This run uses the IHP SG13G2 PDK with a modified .lib file. The gates' delay, capacitance and power values were changed, so the results differ from those of the original IHP SG13G2. The other PDK files (.lef, .gds, wire RC) are unchanged.

$ cat src/rtl/fetch_stage.sv
`default_nettype none
// ============================================================================
// Module   : fetch_stage
// Purpose  : MIPS instruction-fetch stage with IF/ID pipeline register.
//            Owns the PC and keeps a single request outstanding to
//            instruction memory over a ready handshake. Honours the decode
//            stall (StallD) and the decode-stage branch redirect (PCSrcD).
//            Optional performance counters are enabled by FETCH_PERF_CNT_EN.
// Revision : 1.0 - initial release
// ============================================================================
module fetch_stage #(
   parameter logic [31:0] RESET_PC  = 32'h0000_0000,
   parameter logic [31:0] NOP_INSTR = 32'h0000_0000
) (
   input  logic        clk,
   input  logic        reset,
   input  logic        StallD,
   input  logic        PCSrcD,
   input  logic [31:0] PCBranchD,
   output logic        imem_req,
   output logic [31:0] imem_addr,
   input  logic        imem_ready,
   input  logic [31:0] imem_rdata,
   output logic [31:0] InstrD,
   output logic [31:0] PCPlus4D,
   output logic [5:0]  OpD,
   output logic [5:0]  FunctD,
   output logic        ValidD,
   output logic        FetchBusy
`ifdef FETCH_PERF_CNT_EN
   ,
   output logic [31:0] FetchCount,
   output logic [31:0] BubbleCount
`endif
);

   // REQ  : request outstanding at PCF
   // HOLD : a word arrived during a stall and sits in the hold buffer
   // DROP : a redirect arrived while a request was pending; its reply is junk
   typedef enum logic [1:0] {
      ST_REQ  = 2'd0,
      ST_HOLD = 2'd1,
      ST_DROP = 2'd2
   } state_t;

   state_t      state, state_nxt;
   logic [31:0] pc_f, pc_nxt;
   logic [31:0] instr_d, instr_nxt;
   logic [31:0] pc4_d, pc4_nxt;
   logic        valid_d, valid_nxt;
   logic [31:0] hold_instr, hold_instr_nxt;
   logic [31:0] hold_pc4, hold_pc4_nxt;
   logic [31:0] drop_target, drop_target_nxt;
   logic        load_valid;
   logic        load_bubble;

   logic [31:0] pc_plus4;
   logic [31:0] branch_tgt;
   logic        take_branch;

   // PC+4 wraps naturally at 2^32; branch targets are forced word-aligned
   assign pc_plus4    = pc_f + 32'd4;
   assign branch_tgt  = PCBranchD & ~32'h0000_0003;
   assign take_branch = PCSrcD & ~StallD;

   // Next-state, PC and IF/ID update selection
   always_comb begin
      state_nxt       = state;
      pc_nxt          = pc_f;
      instr_nxt       = instr_d;
      pc4_nxt         = pc4_d;
      valid_nxt       = valid_d;
      hold_instr_nxt  = hold_instr;
      hold_pc4_nxt    = hold_pc4;
      drop_target_nxt = drop_target;
      load_valid      = 1'b0;
      load_bubble     = 1'b0;

      case (state)
         ST_REQ: begin
            if (StallD) begin
               // Decode frozen: park an arriving word in the hold buffer
               if (imem_ready) begin
                  hold_instr_nxt = imem_rdata;
                  hold_pc4_nxt   = pc_plus4;
                  pc_nxt         = pc_plus4;
                  state_nxt      = ST_HOLD;
               end
            end else if (PCSrcD) begin
               instr_nxt   = NOP_INSTR;
               valid_nxt   = 1'b0;
               load_bubble = 1'b1;
               if (imem_ready) begin
                  pc_nxt = branch_tgt;
               end else begin
                  // Request still pending: wait for its reply before redirecting
                  drop_target_nxt = branch_tgt;
                  state_nxt       = ST_DROP;
               end
            end else if (imem_ready) begin
               instr_nxt  = imem_rdata;
               pc4_nxt    = pc_plus4;
               valid_nxt  = 1'b1;
               load_valid = 1'b1;
               pc_nxt     = pc_plus4;
            end else begin
               instr_nxt   = NOP_INSTR;
               valid_nxt   = 1'b0;
               load_bubble = 1'b1;
            end
         end

         ST_HOLD: begin
            if (!StallD) begin
               state_nxt = ST_REQ;
               if (PCSrcD) begin
                  instr_nxt   = NOP_INSTR;
                  valid_nxt   = 1'b0;
                  load_bubble = 1'b1;
                  pc_nxt      = branch_tgt;
               end else begin
                  instr_nxt  = hold_instr;
                  pc4_nxt    = hold_pc4;
                  valid_nxt  = 1'b1;
                  load_valid = 1'b1;
               end
            end
         end

         ST_DROP: begin
            if (!StallD) begin
               instr_nxt   = NOP_INSTR;
               valid_nxt   = 1'b0;
               load_bubble = 1'b1;
            end
            // A newer redirect supersedes the saved target, even on the reply cycle
            if (take_branch) begin
               drop_target_nxt = branch_tgt;
            end
            if (imem_ready) begin
               pc_nxt    = take_branch ? branch_tgt : drop_target;
               state_nxt = ST_REQ;
            end
         end

         default: begin
            state_nxt = ST_REQ;
         end
      endcase
   end

   // State register and pipeline registers
   always_ff @(posedge clk) begin
      if (reset) begin
         state       <= ST_REQ;
         pc_f        <= RESET_PC;
         instr_d     <= NOP_INSTR;
         pc4_d       <= 32'h0000_0000;
         valid_d     <= 1'b0;
         hold_instr  <= 32'h0000_0000;
         hold_pc4    <= 32'h0000_0000;
         drop_target <= 32'h0000_0000;
      end else begin
         state       <= state_nxt;
         pc_f        <= pc_nxt;
         instr_d     <= instr_nxt;
         pc4_d       <= pc4_nxt;
         valid_d     <= valid_nxt;
         hold_instr  <= hold_instr_nxt;
         hold_pc4    <= hold_pc4_nxt;
         drop_target <= drop_target_nxt;
      end
   end

   // The request is withdrawn during reset; in DROP the old PCF is still the address
   assign imem_req  = ~reset & (state != ST_HOLD);
   assign imem_addr = pc_f;
   assign FetchBusy = (state == ST_DROP);

   assign InstrD   = instr_d;
   assign PCPlus4D = pc4_d;
   assign ValidD   = valid_d;
   assign OpD      = instr_d[31:26];
   assign FunctD   = instr_d[5:0];

`ifdef FETCH_PERF_CNT_EN
   logic [31:0] fetch_cnt;
   logic [31:0] bubble_cnt;

   // Wrapping counters of valid loads and bubble loads into IF/ID
   always_ff @(posedge clk) begin
      if (reset) begin
         fetch_cnt  <= 32'h0000_0000;
         bubble_cnt <= 32'h0000_0000;
      end else begin
         if (load_valid)  fetch_cnt  <= fetch_cnt + 32'd1;
         if (load_bubble) bubble_cnt <= bubble_cnt + 32'd1;
      end
   end

   assign FetchCount  = fetch_cnt;
   assign BubbleCount = bubble_cnt;
`endif

endmodule
`default_nettype wire

$ cat config.mk
export PLATFORM = ihp-sg13g2
export DESIGN_NAME = fetch_stage
export DESIGN_NICKNAME = d
export VERILOG_FILES = /design/src/rtl/fetch_stage.sv
export SDC_FILE = /design/constraint.sdc
export NUM_CORES = 1
export LEC_CHECK = 0
export ABC_AREA = 1
export CAP_MARGIN = 5
export CORE_UTILIZATION = 65
export CTS_CLUSTER_SIZE = 4
export DETAILED_ROUTE_END_ITERATION = 12
export DONT_BUFFER_PORTS = 1
export GPL_TIMING_DRIVEN = 0
export LIB_FILES = /design/modified/sg13g2_stdcell_typ_1p20V_25C.lib
export PLACE_DENSITY = 0.9
export SYNTH_ARGS = -nofsm -noshare
export SYNTH_HDL_FRONTEND = slang
export SYNTH_SLANG_ARGS = --single-unit
$ cat constraint.sdc
create_clock -name clk -period 6.8 [get_ports clk]
set_input_delay 1.02 -clock clk [delete_from_list [all_inputs] [get_ports clk]]
set_output_delay 1.02 -clock clk [all_outputs]
set_load 0.05 [all_outputs]
$ cat ihp-sg13g2_excerpts/config.mk
# Some lines of ihp-sg13g2/config.mk
# The design's config.mk overrides what is set with ?=.
export DONT_USE_CELLS += \
sg13g2_lgcp_1 \
sg13g2_sighold \
sg13g2_slgcp_1 \
sg13g2_dfrbp_2
export MIN_ROUTING_LAYER    ?= Metal2
export MAX_ROUTING_LAYER    ?= Metal5
$ cat ihp-sg13g2_excerpts/tech.lef
# Some lines of ihp-sg13g2/lef/sg13g2_tech.lef
LAYER Metal1
  TYPE ROUTING ;
  DIRECTION HORIZONTAL ;
  PITCH 0.42 ;
  WIDTH 0.16 ;
END Metal1
LAYER Metal2
  TYPE ROUTING ;
  DIRECTION VERTICAL ;
  PITCH 0.48 ;
  WIDTH 0.20 ;
END Metal2
LAYER Metal3
  TYPE ROUTING ;
  DIRECTION HORIZONTAL ;
  PITCH 0.42 ;
  WIDTH 0.20 ;
END Metal3
LAYER Metal4
  TYPE ROUTING ;
  DIRECTION VERTICAL ;
  PITCH 0.48 ;
  WIDTH 0.20 ;
END Metal4
LAYER Metal5
  TYPE ROUTING ;
  DIRECTION HORIZONTAL ;
  PITCH 0.42 ;
  WIDTH 0.20 ;
END Metal5
# Some lines of ihp-sg13g2/lef/sg13g2_stdcell.lef
SITE CoreSite
  CLASS CORE ;
  SIZE 0.48 BY 3.78 ;
END CoreSite
$ cat ihp-sg13g2_excerpts/setRC.tcl
# Some lines of ihp-sg13g2/setRC.tcl
# kohm/um and pF/um, for estimates until the routed wires are extracted.
set_layer_rc -layer Metal2 -resistance 2.53519E-03 -capacitance 1.69121E-04
set_layer_rc -layer Metal3 -resistance 1.54329E-03 -capacitance 1.82832E-04
set_layer_rc -layer Metal4 -resistance 6.31424E-04 -capacitance 1.66454E-04
set_layer_rc -layer Metal5 -resistance 6.84051E-04 -capacitance 8.57431E-05
set_wire_rc -signal -resistance 2.07259E-03 -capacitance 1.73072E-04
set_wire_rc -clock -resistance 2.48603E-03 -capacitance 1.44812E-04
$ cat ihp-sg13g2_excerpts/modified/cells.lib
/* Modified .lib (not the original IHP SG13G2 values) */
/* Excerpt of the modified library that the flow read. Cells: for some kinds of gate, the type with
   the most instances after synthesis of the first run. It also covers part of the worst setup path
   after layout of the first run. Some of that path's arcs have their delay table, with only the
   index points near the path's slews and loads. The other tables are samples, cut to their first
   index points. Other cells, attributes and tables are omitted. */
/* /design/modified/sg13g2_stdcell_typ_1p20V_25C.lib (modified) */
library (sg13g2_stdcell_typ_1p20V_25C) {
  delay_model : table_lookup;
  capacitive_load_unit (1,pf);
  leakage_power_unit : "1pW";
  time_unit : "1ns";
  voltage_unit : "1V";
  input_threshold_pct_fall : 50;
  input_threshold_pct_rise : 50;
  nom_voltage : 1.2;
  output_threshold_pct_fall : 50;
  output_threshold_pct_rise : 50;
  slew_lower_threshold_pct_fall : 20;
  slew_lower_threshold_pct_rise : 20;
  slew_upper_threshold_pct_fall : 80;
  slew_upper_threshold_pct_rise : 80;
  power_lut_template (POWER_7x7ds1) {
    variable_1 : input_transition_time;
    variable_2 : total_output_net_capacitance;
  }
  lu_table_template (TIMING_DELAY_7x7ds1) {
    variable_1 : input_net_transition;
    variable_2 : total_output_net_capacitance;
  }
  power_lut_template (passive_POWER_7x1ds1) {
    variable_1 : input_transition_time;
  }
  cell (sg13g2_a21oi_1) {
    area : 9.072;
    cell_leakage_power : 85.8578;
    pin (Y) {
      direction : "output";
      function : "!((A1*A2)+B1)";
      timing () {
        related_pin : "A1";
        timing_sense : negative_unate;
        timing_type : combinational;
        cell_rise (TIMING_DELAY_7x7ds1) {
          index_1 ("0.0186, 0.0966");
          index_2 ("0.001, 0.0234");
          values ( \
            "0.0534776, 0.203721", \
            "0.0828185, 0.240725" \
          );
        }
      }
      internal_power () {
        related_pin : "B1";
        rise_power (POWER_7x7ds1) {
          index_1 ("0.0186, 0.0966");
          index_2 ("0.001, 0.0234, 0.039");
          values ( \
            "0.00130082, 0.00156036, 0.00153642", \
            "0.00126634, 0.00141601, 0.00144387" \
          );
        }
      }
    }
    pin (A1) {
      direction : "input";
      capacitance : 0.00298378;
      rise_capacitance : 0.00295606;
      fall_capacitance : 0.0030115;
    }
    pin (A2) {
      direction : "input";
      capacitance : 0.003019;
      rise_capacitance : 0.00306486;
      fall_capacitance : 0.00297313;
    }
    pin (B1) {
      direction : "input";
      capacitance : 0.00284951;
      rise_capacitance : 0.00291931;
      fall_capacitance : 0.00277971;
    }
  }
  cell (sg13g2_and3_1) {
    area : 12.7008;
    cell_leakage_power : 96.7969;
    pin (X) {
      direction : "output";
      function : "(A*B*C)";
      timing () {
        related_pin : "A";
        timing_sense : positive_unate;
        timing_type : combinational;
        cell_rise (TIMING_DELAY_7x7ds1) {
          index_1 ("0.0186, 0.0966");
          index_2 ("0.001, 0.0234, 0.039");
          values ( \
            "0.13575, 0.249917, 0.316301", \
            "0.183767, 0.298705, 0.365524" \
          );
        }
      }
    }
    pin (A) {
      direction : "input";
      capacitance : 0.00271322;
      rise_capacitance : 0.0027056;
      fall_capacitance : 0.00272083;
    }
    pin (B) {
      direction : "input";
      capacitance : 0.00269042;
      rise_capacitance : 0.00273549;
      fall_capacitance : 0.00264535;
    }
    pin (C) {
      direction : "input";
      capacitance : 0.00269905;
      rise_capacitance : 0.00275697;
      fall_capacitance : 0.00264113;
    }
  }
  cell (sg13g2_buf_1) {
    area : 7.2576;
    cell_leakage_power : 71.7061;
    pin (X) {
      direction : "output";
      function : "A";
      timing () {
        related_pin : "A";
        timing_sense : positive_unate;
        timing_type : combinational;
        cell_fall (TIMING_DELAY_7x7ds1) {
          index_1 ("0.0186, 0.0966, 0.174");
          index_2 ("0.001, 0.0234, 0.039, 0.0648");
          values ( \
            "0.0579681, 0.11868, 0.157051, 0.220185", \
            "0.0940294, 0.15635, 0.194794, 0.257978", \
            "0.115963, 0.17981, 0.218374, 0.281726" \
          );
        }
      }
    }
    pin (A) {
      direction : "input";
      capacitance : 0.00194652;
      rise_capacitance : 0.00197175;
      fall_capacitance : 0.00192128;
    }
  }
  cell (sg13g2_dfrbpq_1) {
    area : 48.9888;
    cell_leakage_power : 260.363;
    pin (Q) {
      direction : "output";
      function : "IQ";
      timing () {
        related_pin : "CLK";
        timing_sense : non_unate;
        timing_type : rising_edge;
        cell_rise (TIMING_DELAY_7x7ds1) {
          index_1 ("0.0186, 0.0966, 0.174");
          index_2 ("0.001, 0.0234");
          values ( \
            "0.200079, 0.283592", \
            "0.24817, 0.332419", \
            "0.281027, 0.36512" \
          );
        }
      }
    }
    pin (CLK) {
      direction : "input";
      capacitance : 0.00207726;
      rise_capacitance : 0.00222701;
      fall_capacitance : 0.00190255;
      internal_power () {
        rise_power (passive_POWER_7x1ds1) {
          index_1 ("0.0186, 0.0966, 0.174");
          values ( \
            "0.00894791, 0.00863501, 0.00865639" \
          );
        }
      }
    }
    pin (D) {
      direction : "input";
      capacitance : 0.00106471;
      rise_capacitance : 0.00105715;
      fall_capacitance : 0.00107229;
    }
    pin (RESET_B) {
      direction : "input";
      capacitance : 0.00381499;
      rise_capacitance : 0.00382244;
      fall_capacitance : 0.00380879;
    }
    ff (IQ,IQN) {
      clear : "RESET_B'";
      clocked_on : "CLK";
      next_state : "D";
    }
  }
  cell (sg13g2_inv_1) {
    area : 5.4432;
    cell_leakage_power : 50.4026;
    pin (Y) {
      direction : "output";
      function : "!(A)";
      timing () {
        related_pin : "A";
        timing_sense : negative_unate;
        timing_type : combinational;
        cell_rise (TIMING_DELAY_7x7ds1) {
          index_1 ("0.0186, 0.0966");
          index_2 ("0.001, 0.0234");
          values ( \
            "0.0178913, 0.0738603", \
            "0.0346551, 0.11082" \
          );
        }
      }
    }
    pin (A) {
      direction : "input";
      capacitance : 0.00306817;
      rise_capacitance : 0.00312354;
      fall_capacitance : 0.00301281;
    }
  }
  cell (sg13g2_nand2_1) {
    area : 7.2576;
    cell_leakage_power : 65.8089;
    pin (Y) {
      direction : "output";
      function : "!(A*B)";
      timing () {
        related_pin : "A";
        timing_sense : negative_unate;
        timing_type : combinational;
        cell_rise (TIMING_DELAY_7x7ds1) {
          index_1 ("0.0186, 0.0966");
          index_2 ("0.001, 0.0234");
          values ( \
            "0.0299878, 0.114656", \
            "0.0576914, 0.170957" \
          );
        }
      }
    }
    pin (A) {
      direction : "input";
      capacitance : 0.00253962;
      rise_capacitance : 0.00257632;
      fall_capacitance : 0.00250291;
    }
    pin (B) {
      direction : "input";
      capacitance : 0.00262075;
      rise_capacitance : 0.00272451;
      fall_capacitance : 0.00251698;
    }
  }
  cell (sg13g2_nor2_1) {
    area : 7.2576;
    cell_leakage_power : 49.7541;
    pin (Y) {
      direction : "output";
      function : "!(A+B)";
      timing () {
        related_pin : "A";
        timing_sense : negative_unate;
        timing_type : combinational;
        cell_rise (TIMING_DELAY_7x7ds1) {
          index_1 ("0.0966, 0.174, 0.3294");
          index_2 ("0.0234, 0.039, 0.0648, 0.108");
          values ( \
            "0.214242, 0.308827, 0.465049, 0.725989", \
            "0.242756, 0.338547, 0.494871, 0.756056", \
            "0.292912, 0.395442, 0.555315, 0.817301" \
          );
        }
      }
    }
    pin (A) {
      direction : "input";
      capacitance : 0.00249336;
      rise_capacitance : 0.00246999;
      fall_capacitance : 0.00251673;
    }
    pin (B) {
      direction : "input";
      capacitance : 0.00239363;
      rise_capacitance : 0.00245407;
      fall_capacitance : 0.00233318;
    }
  }
  cell (sg13g2_o21ai_1) {
    area : 9.072;
    cell_leakage_power : 77.2504;
    pin (Y) {
      direction : "output";
      function : "!((A1+A2)*B1)";
      timing () {
        related_pin : "A1";
        timing_sense : negative_unate;
        timing_type : combinational;
        cell_rise (TIMING_DELAY_7x7ds1) {
          index_1 ("0.0186, 0.0966");
          index_2 ("0.001, 0.0234, 0.039");
          values ( \
            "0.070852, 0.237045, 0.350843", \
            "0.101069, 0.271394, 0.385492" \
          );
        }
      }
      internal_power () {
        related_pin : "B1";
        rise_power (POWER_7x7ds1) {
          index_1 ("0.0186, 0.0966");
          index_2 ("0.001, 0.0234, 0.039");
          values ( \
            "0.00148448, 0.00193465, 0.00192797", \
            "0.00135005, 0.00172776, 0.00176192" \
          );
        }
      }
    }
    pin (A1) {
      direction : "input";
      capacitance : 0.00252866;
      rise_capacitance : 0.00259813;
      fall_capacitance : 0.00245919;
    }
    pin (A2) {
      direction : "input";
      capacitance : 0.00250545;
      rise_capacitance : 0.00264566;
      fall_capacitance : 0.00236525;
    }
    pin (B1) {
      direction : "input";
      capacitance : 0.00240722;
      rise_capacitance : 0.00247472;
      fall_capacitance : 0.00233973;
    }
  }
  cell (sg13g2_tiehi) {
    area : 7.2576;
    cell_leakage_power : 33.6783;
    pin (L_HI) {
      direction : "output";
      function : "1";
    }
  }
  cell (sg13g2_xnor2_1) {
    area : 14.5152;
    cell_leakage_power : 169.447;
    pin (Y) {
      direction : "output";
      function : "!(A^B)";
      timing () {
        related_pin : "A";
        timing_sense : non_unate;
        timing_type : combinational;
        cell_rise (TIMING_DELAY_7x7ds1) {
          index_1 ("0.0186, 0.0966");
          index_2 ("0.001, 0.0234");
          values ( \
            "0.0636434, 0.218106", \
            "0.0958672, 0.255742" \
          );
        }
      }
    }
    pin (A) {
      direction : "input";
      capacitance : 0.00562179;
      rise_capacitance : 0.00565498;
      fall_capacitance : 0.0055886;
    }
    pin (B) {
      direction : "input";
      capacitance : 0.00508831;
      rise_capacitance : 0.00510961;
      fall_capacitance : 0.00506701;
    }
  }
}
The following results are with the modified .lib, not the original.
* Yosys cells after proc, flatten, opt, wreduce, memory -nomap -nowiden
Index checks and enable logic that the tools add are counted.
** Storage, ports and cells
- Bits in registers :: 195
- Bits of input ports :: 69
- Logic and storage cells :: 80
** Cells by class
- Add/subtract/negate cells :: 1
- Equal/unequal tests :: 17
- Multiplexer cells :: 40
- Bitwise gates (word level) :: 4
- Reduce and logical (&&, ||, !) cells :: 10
** Operators by type and width (count)
- 2-to-1 mux 32 bit :: 22
- one-hot mux 32 bit (3 select lines) :: 2
- one-hot mux 32 bit (2 select lines) :: 2
- adder 32 x 3 -> 32 bit, second input constant :: 1
- inequality test 2 bit, second input constant :: 10
- 2-to-1 mux 2 bit :: 6
- AND reduction 5 bit :: 2
- inequality test 3 bit, second input constant :: 3
- AND reduction 4 bit :: 2
- 2-to-1 mux 1 bit :: 6
- one-hot mux 2 bit (3 select lines) :: 1
- AND reduction 6 bit :: 1
- inequality test 4 bit, second input constant :: 1
- nonzero test 2 bit :: 2
- one-hot mux 1 bit (3 select lines) :: 1
- AND reduction 3 bit :: 1
- nonzero test 3 bit :: 1
- AND 1 bit :: 2
- equality test 2 x 1 -> 1 bit, second input constant :: 1
- equality test 2 bit, second input constant :: 1
- logical NOT 2 bit :: 1
- inequality test 2 x 1 -> 1 bit, second input constant :: 1
- inverter 1 bit :: 2

* Longest topological paths before layout
Gate-level depths: netlist of the first run.
- Depth in word-level cells :: 5
- Mapped depth :: 19

* Least setup slack after synthesis of the first run
No wires, ideal clock.
- Path kind :: input to output
- Start :: input reset
- End :: output imem_req
- Arrival :: 1.776 ns
- Data required time :: 5.780 ns
- Setup slack :: 4.004 ns
- Cell stages on the path :: 4
- Path buffers :: 3
- Path through :: buf_1 > buf_1 > buf_1 > nor2_1
** On the way
- Cells in the longest elaborated chain, start to end :: 2
** RTL lines
- start: declaration :: RTL line 16 : input logic reset,
- inverter 1 bit :: RTL line 176 : assign imem_req = ~reset & (state != ST_HOLD);
- AND 1 bit :: RTL line 176
- end: declaration :: RTL line 20 : output logic imem_req,
Every way passes these cells.

* Final worst setup path of the first run
Ends and elaborated chain as after synthesis.

* Cells and area after synthesis of the first run, for the excerpt's cell types
** Cells by type
- a21oi_1 :: count 250, total area 2268.0 µm²
- o21ai_1 :: count 208, total area 1887.0 µm²
- inv_1 :: count 198, total area 1077.8 µm²
- dfrbpq_1 :: count 195, total area 9552.8 µm²
- nor2_1 :: count 170, total area 1233.8 µm²
- buf_1 :: count 115, total area 834.6 µm²
- nand2_1 :: count 35, total area 254.0 µm²
- xnor2_1 :: count 13, total area 188.7 µm²
- and3_1 :: count 3, total area 38.1 µm²
- tiehi :: count 1, total area 7.3 µm²
- types not in the excerpt (21) :: count 162, total area 1969.7 µm²
- total :: count 1350, total area 19311.8 µm²

* Worst setup path after layout of the first run, arc by arc
Loads are pin plus wire capacitance. Wire resistance can move a delay away from a plain table lookup.
** Launch
- Path kind :: input to output
- Input arrival :: 1.0200 ns
** Arcs
- buf_1 :: arc A -> X, transitions fall -> fall, wire delay to the input 0.0000 ns, slew at the input 0.0001 ns, load capacitance 0.0434 pF, arc delay 0.1579 ns, output arrival 1.1779 ns
- buf_1 :: arc A -> X, transitions fall -> fall, wire delay to the input 0.0009 ns, slew at the input 0.1529 ns, load capacitance 0.0124 pF, arc delay 0.1421 ns, output arrival 1.3209 ns
- buf_1 :: arc A -> X, transitions fall -> fall, wire delay to the input 0.0001 ns, slew at the input 0.0547 ns, load capacitance 0.0404 pF, arc delay 0.1775 ns, output arrival 1.4984 ns
- buf_1 :: arc A -> X, transitions fall -> fall, wire delay to the input 0.0002 ns, slew at the input 0.1430 ns, load capacitance 0.0312 pF, arc delay 0.1893 ns, output arrival 1.6880 ns
- buf_1 :: arc A -> X, transitions fall -> fall, wire delay to the input 0.0001 ns, slew at the input 0.1136 ns, load capacitance 0.0567 pF, arc delay 0.2414 ns, output arrival 1.9295 ns
- nor2_1 :: arc A -> Y, transitions fall -> rise, wire delay to the input 0.0037 ns, slew at the input 0.1981 ns, load capacitance 0.0559 pF, arc delay 0.4493 ns, output arrival 2.3825 ns
** At the end point
- Arrival :: 2.3838 ns
- Data required time :: 5.7800 ns
- Setup slack :: 3.3962 ns

The following results are with the modified .lib, not the original.
==> run summary, run 1 <==
The flow ran to the end, but the final reports show violations. The final reports fail on max-fanout violations. The min-delay analysis places its worst path in the category flop to flop. The final net count was 1758; the global routing usage on Metal2 was 42.1%. The die is 207 um wide.

Setup repair after global routing left no endpoint under its margin. The worst register-to-register path begins at imem_addr[2]. 180 I/O pins were placed. On the worst path, the slowest cell contributes a delay of 450 ps. Routability-driven placement finished with a final weighted congestion of 0.519. The tools report the number of warnings issued by yosys as 1.

For the final routed database, the setup TNS stands at 0 ps. For the fraction of the yosys area taken by sequential cells, the log shows 49.5%. The fraction of the cycle the final worst path needs came out at 50.1%. For the clock sink count, the log shows 195. In this run the cell area of the synthesized design comes to 0.0193 mm2. Based on the critical path, the design can be clocked at up to 0.294 GHz. Setup violations remaining at the end of the flow were counted as 0.

Max-cap violations in this run came to 0. Once placement completed, the tool counted placed cells totaling 1638. Maximum level of the CTS H-tree: 5.

The count of hold buffers inserted by post-cts repair was 0; the cell row count was 45. The run gives 40700 um as the half-perimeter wire length after detailed placement. The synthesized instance count was 1350. The first TritonRoute pass finished after 5 iterations. The post-route cell area was 0.0229 mm2. For the worst setup path, the data required time is 5780 ps. The worst-margin pin slew is 494 ps. The detailed router finished its first iteration with 1220 violations. The clock tree buffer depth was 3; the average cell area after synthesis was 14.3 um2. Traced cell by cell, the critical path runs through buf_1 -> buf_1 -> buf_1 -> buf_1 -> buf_1 -> nor2_1.

The library cell used most frequently in the layout, excluding fill and tap cells, is a21oi_1. The repair_antennas step left the layout with diodes totalling 0. The clock reaches the later pin of the worst-skew pair after 400 ps.

Counting the fill cells in the layout gives 1175. For the number of hold violations in the final report, the log shows 0. The critical path runs through a total of 6 cells. The source of the critical timing path was reset. Measured against its own limit, the worst slew margin works out to 80.3%.

Dividing total power by cell area gives a power density of 114 mW/mm2. Of all cell types, the one taking the most synthesized area is dfrbpq_1. The critical path arrival came out at 2380 ps. The max-fanout violation count was 1.

The most heavily used metal layer in global routing was Metal2. The critical path is of the input pin to primary output type. The placed cell area is 0.0214 mm2.

The wire length per cell after detailed routing is 31.4 um, and the fraction of final layout cells with drive strength greater than 1 is 5.68%. In this run the critical register-to-register path is captured at imem_addr[26]. STA classifies the critical path startpoint as an input pin.

The final layout contains routed wiring with a total length of 53000 um. In this run the worst setup path terminates at imem_req. The logs give 2620 uW for the overall power consumption and 0.0430 mm2 for the overall die area. In the layout the commonest cells are 250 x a21oi_1, 209 x buf_1, 208 x o21ai_1. The number of vias in the routed layout is 11200. The number of standard cells in the final layout excluding fillers came out at 1690. TritonCTS built the clock tree. Clock transition at the register clock pins on the worst setup and hold paths after CTS: 30 ps. The synthesized design contains 195 register bits.

On the final layout, the worst hold slack is 358 ps. The most numerous cell type found on the critical path is buf_1. The Metal4 global-route usage is 3.22%, and the final critical delay including setup and external delays is 3400 ps.

The number of antenna violations at the first check in global routing came out at 0. The logs give 22.7% for the Metal3 demand-to-capacity share in global routing and 3440 ps for the worst setup slack for register-to-register paths. The number of post-CTS setup repair buffers came out at 0. The core region is 0.0292 mm2. The via count of the first global-routing pass is 10700, and the signed area change from the synthesized netlist to the final layout is 18.8%.

The logs give 0 for the tap cell count and 31 for the number of distinct library cells after synthesis. The run gives 0 as the number of design rule violations left after detail routing. The share of the synthesized area in the top cell type came out at 49.5%. The tools report the max-slew violation total from the final report as 0. The slowest stage of the critical path belongs to the cell nor2_1. Of all nets on the critical path, the largest fanout is 8. After detailed routing, the number of vias per cell comes to 6.65. The tools report the overall track demand over capacity in global routing as 16.4%. The number of routed nets with antenna violations came out at 0. After global routing the overflow that remains totals 0. In the synthesized netlist the dominant register cell turns out to be dfrbpq_1. Number of buffers created by CTS: 49.

The maximum number of pins on one net before global-route repair is 17. The die height works out to 207 um. Once the floorplan was initialized, standard cells occupied 66.1% of the core.

Family with the most delay on the worst path: buffers and inverters. The library cell used as clock root buffer was buf_8. The post-cts sizing count is 0. Yosys attributes the largest share of cell area to dfrbpq_1 49%, a21oi_1 12%, o21ai_1 9.8%. The first global-routing pass estimated 79300 um of wire. In this run the static leakage power is 0.323 uW. The worst voltage drop across the vdd grid is 1.30 mV. The clock skew is 7.90 ps, and the port buffer count is 0. The number of cells on the worst reg-to-reg path is 14.

The worst setup path is captured at a primary output. The critical path contains buffers and inverters numbering 5 combined.
-- synthesized netlist by cell type (all sizes together) (2+ instances only) --
master	n
nor2b	17
nor4	7
o21ai	208
buf	119
nor2	179
inv	199
nor3	45
dfrbpq	195
and3	3
nand2	37
xor2	2
a21oi	252
xnor2	13
a22oi	19
a221oi	40
nand2b	3
nand3	8
-- per-layer routing --
layer / vias to the layer above / routed length, um
Metal2: 5069 / 24600
Metal4: 38 / 7020
Metal1: 5177 / -
Metal3: 951 / 21200
Metal5: - / 202
-- kinds of logic after synthesis --
logic type	Yosys count	synth area share, %
AOI/OAI and AO/OA	520	25.8
xor gates and xnor gates	15	1.13
buffers and inverters	318	10.2
DFF	195	49.5
other	1	0.0376
and+or+nand+nor	301	13.3
-- cell type report --
| type | count | area [um2] | share of cell area [%] |
|---|---|---|---|
| buffer | 119 | 891 | 3.88 |
| clock buffer | 52 | 1530 | 6.68 |
| inverter | 199 | 1090 | 4.73 |
| multi-input combinational | 836 | 7780 | 33.9 |
| sequential | 195 | 9550 | 41.7 |
| tie | 195 | 1420 | 6.17 |
| timing repair buffer | 94 | 682 | 2.97 |
-- how the worst min path moves through the flow --
stage          slack [ps]           to  cells after the start   startpoint
6_report              360  hold_pc4[4]                      2  hold_pc4[4]
5_1_grt               370  hold_pc4[4]                      2  hold_pc4[4]
4_1_cts               350  hold_pc4[4]                      2  hold_pc4[4]
3_5_place_dp          340  hold_pc4[4]                      2  hold_pc4[4]
3_3_place_gp          340  hold_pc4[3]                      2  hold_pc4[3]
2_1_floorplan         320  hold_pc4[3]                      2  hold_pc4[3]
-- registers in the layout, summed over array words and instances, names as in the netlist --
| name | cells |
|---|---|
| PCPlus4D | 32 |
| drop_target | 32 |
| hold_instr | 32 |
| state | 2 |
| InstrD | 32 |
| imem_addr | 32 |
| ValidD | 1 |
| hold_pc4 | 32 |
-- metrics by stage --
step,setup WS (ps),utilization [%]
after floorplan,4000,-
after global placement,3610,70.9
after detailed placement,3400,73.2
after CTS,3380,78.5
after global routing,3260,78.5
final,3400,78.5
-- worst reg2reg max path: stages (launching register included) --
cell	delay, ps
dfrbpq_1	460
buf_8	200
nand2_2	120
nor4_2	230
nand3_1	190
buf_4	150
nor4_2	200
nand3_1	360
nor4_2	160
nand3_1	160
nor4_2	200
nand3_1	280
nor2b_2	180
o21ai_1	160
a21oi_1	130
-- power breakdown --
part | switching [uW] | internal [uW]
logic | 203 | 64.8
registers | 113 | 1340
clock network | 317 | 585
Note: power is estimated with default switching activity, not from simulation.
==> run 2: changes to the inputs <==
--- a/config.mk
+++ b/config.mk
@@ -7,13 +7,13 @@
 export LEC_CHECK = 0
 export ABC_AREA = 1
 export CAP_MARGIN = 5
-export CORE_UTILIZATION = 65
+export CORE_UTILIZATION = 63
 export CTS_CLUSTER_SIZE = 4
 export DETAILED_ROUTE_END_ITERATION = 12
 export DONT_BUFFER_PORTS = 1
 export GPL_TIMING_DRIVEN = 0
 export LIB_FILES = /design/modified/sg13g2_stdcell_typ_1p20V_25C.lib
-export PLACE_DENSITY = 0.9
+export PLACE_DENSITY = 0.87
 export SYNTH_ARGS = -nofsm -noshare
 export SYNTH_HDL_FRONTEND = slang
 export SYNTH_SLANG_ARGS = --single-unit
==> constraint.sdc (replaced) <==
create_clock -name clk -period 3.2 [get_ports clk]
set_input_delay 0.48 -clock clk [delete_from_list [all_inputs] [get_ports clk]]
set_output_delay 0.48 -clock clk [all_outputs]
set_load 0.05 [all_outputs]
The following results are with the modified .lib, not the original.
==> run summary, run 2 (synthesis results as in run 1) <==
The worst slew margin relative to its limit is 78.7% (was 80.3%). In the finished design, the share of the clock period the worst path needs comes to 94.5%. Max-fanout violation count: 1 (unchanged). The total setup violations reported at the end of the flow was 0 (unchanged); the port buffer count was 0 (unchanged). The tools report the clock skew as 11.1 ps (was 7.90 ps). The run gives 77500 um (was 79300 um) as the wire length of the first global-routing pass. The clock transition at the register clock pins on the worst setup and hold paths after CTS came out at 30 ps (about the same). Number of hold violations in the final report: 0 (unchanged). The clock sink count was 195 (unchanged). The worst-margin pin slew came out at 534 ps (was 494 ps). The fraction of final layout cells with drive strength greater than 1 works out to 5.89% (was 5.68%).

Setup repair after global routing left no endpoint under its margin. Clock tree buffer depth: 3 (unchanged). The max-cap check violation count was 0 (unchanged); the count of antenna diodes in the layout was 0 (unchanged). The number of vias in the routed layout is 11000 (was 11200). The worst stage delay on the critical path came out at 360 ps (was 450 ps). The run gives 1204 (was 1220) as the count of routing violations after the opening detailed-route iteration. Commonest cells after routing, fill and taps aside: 250 x a21oi_1, 215 x buf_1, 208 x o21ai_1 (was 250 x a21oi_1, 209 x buf_1, 208 x o21ai_1).

The critical-path maximum fanout is 6 (was 8). The logs give 0 (unchanged) for the number of design rule violations left after detail routing and 24700 um (was 24600 um) for the Metal2 layer wirelength in the final routing. The number of antenna violations at the first check in global routing is 0 (unchanged), and the routed wire length on Metal3 is 21400 um (was 21200 um).

The number of routed nets with antenna violations is 0 (unchanged), and the total length of routed Metal4 wires is 5610 um (was 7020 um). Most common library cell in the layout ignoring fill and taps: a21oi_1 (unchanged). The overall track demand over capacity in global routing is 15.3% (was 16.4%), and the summed negative setup slack over all endpoints is 0 ps (unchanged).

The wire length per cell after detailed routing came out at 30.5 um (was 31.4 um). The critical path class is flop to flop (was input pin to primary output). The library cell used as clock root buffer is buf_8 (unchanged).

The routed via count divided by cell count came out at 6.49 (was 6.65). TritonCTS built the clock tree. The family with the most delay on the worst path is simple AND/OR/NAND/NOR gates (was buffers and inverters). The run gives 209 ps (was 358 ps) as the hold slack. The smallest clock period supported by the final layout is computed as 3020 ps. The max-slew violation total from the final report was 0 (unchanged). The via count of the first global-routing pass is 10500 (was 10700), and the I/O pin count is 180 (unchanged). Overall die width: 210 um (was 207 um). The final routed wirelength across all metal layers was 51800 um (was 53000 um); the signed area change from the synthesized netlist to the final layout was 19.1% (was 18.8%).

The run gives 400 ps (about the same) as the latest clock arrival within the worst-skew pair. The run gives 40700 um (about the same) as the half-perimeter wire length after detailed placement. The placeable core region was 0.0297 mm2 (was 0.0292 mm2); the ratio of total power to cell area was 242 mW/mm2 (was 114 mW/mm2).

Cell with the biggest individual delay on the critical path: dfrbpq_2 (was nor2_1). The flow ran to the end, but the final reports show violations. The number of buffers created by CTS came out at 49 (unchanged). The run gives 65.0% (was 66.1%) as the initial cell density of the core. The startpoint class of the critical path was a flop (was an input pin).

The maximum level of the CTS H-tree came out at 5 (unchanged). For the data required time of the critical path, the log shows 3440 ps (was 5780 ps). The run gives 0.0214 mm2 (unchanged) as the placed cell area. The nature of the critical path endpoint is a flop (was a primary output). The die height was 210 um (was 207 um).

The tap cell count is 0 (unchanged). Critical path cell sequence: buf_8 -> nand2_2 -> nor4_2 -> nand3_1 -> buf_4 -> nor4_2 -> nand3_1 -> buf_2 -> nor4_2 -> nand3_1 -> nor4_2 -> nand3_1 -> nor2_1 -> nor2_2 -> nor3_2 -> nor2b_2 -> nor2b_2 -> nor2b_2 (was buf_1 -> buf_1 -> buf_1 -> buf_1 -> buf_1 -> nor2_1). The logs give 45 (unchanged) for the cell row count and 0.337 uW (was 0.323 uW) for the leakage power figure.

The first-pass iteration count of the detailed router came out at 4 (was 5). The routability congestion estimate from global placement is 0.552 (was 0.519). Path class of the lowest-slack min-delay path: input pin to flop (was flop to flop). The remaining global-route overflow came out at 0 (unchanged). For the worst voltage drop across the vdd grid, the log shows 8.52 mV (was 1.30 mV). The number of buffer and inverter stages on the critical path works out to 3 (was 5). The post-route cell area came out at 0.0230 mm2 (was 0.0229 mm2). The final net count came out at 1765 (was 1758). The critical path arrival came out at 3260 ps (was 2380 ps). Failing checks: max-fanout violations (unchanged). Peak clock frequency supported by timing: 0.331 GHz. The tools report the overall die area as 0.0441 mm2 (was 0.0430 mm2).

For the maximum number of pins on one net before global-route repair, the log shows 17 (unchanged).
==> run 2: cell types whose count changed in the layout (fill, tap and decap cells not counted), sizes merged <==
cell | before | now
buf | 265 | 272
==> run 2: layer usage <==
layer   part of all wire (%)  GRT usage, %  up-vias
Metal1                     -             -     5182
Metal2                    48          39.6     5036
Metal3                    41          22.0      783
Metal4                    11          1.95       17
Metal5                  0.14             0        -
==> run 2: stage by stage <==
stage / setup WS, ps / util [%] / cells / power [uW]
floorplan: 642 / - / 1544 / 3410
global placement: 192 / 69.7 / 1544 / 3580
detailed placement: 29.5 / 72.0 / 1638 / 3640
CTS: 20.0 / 77.2 / 1692 / 5530
global route: 0.875 / 77.4 / 1697 / 5730
finish: 175 / 77.4 / 1697 / 5560
==> run 2: worst reg2reg max path: stages (launching register included) <==
cell      delay (ps)
dfrbpq_2         360
buf_8            160
nand2_2          120
nor4_2           260
nand3_1          170
buf_4            140
nor4_2           170
nand3_1          150
buf_2            150
nor4_2           100
nand3_1          160
nor4_2           170
nand3_1          280
nor2_1           140
nor2_2            80
nor3_2           120
nor2b_2           60
nor2b_2           50
nor2b_2           30
==> run 2: where the power goes <==
group,internal [uW],total (uW),switching (uW)
Clock,1240,1910,661
Combinational,137,568,430
Sequential,2850,3080,236
Total,4230,5560,1330
==> run 2: timing repair <==
| item | CTS | global route |
|---|---|---|
| hold buffers | 0 | 0 |
| cloned | 0 | 0 |
| pin swaps | 0 | 2 |
| resized for setup | 0 | 3 |
| setup buffers | 2 | 5 |
| endpoints found under the hold margin | 0 | 0 |
| endpoints found under the setup margin | 1 | 20 |
==> run 2: worst paths after layout <==
kind	start	endpoint	slack [ps]	cells after the start
worst max-delay path	imem_addr[2]	PCPlus4D[30]	180	18
worst min-delay path	imem_rdata[11]	hold_instr[11]	210	2
worst max register to register	imem_addr[2]	PCPlus4D[30]	180	18
worst min register to register	drop_target[8]	drop_target[8]	370	2
==> run 2: area by class of cell <==
class	count	area, um2
tie	195	1420
buffer	119	891
multi-input combinational	836	7780
inverter	199	1090
sequential	195	9560
fill	1234	6730
clock buffer	52	1530
timing repair buffer	101	735
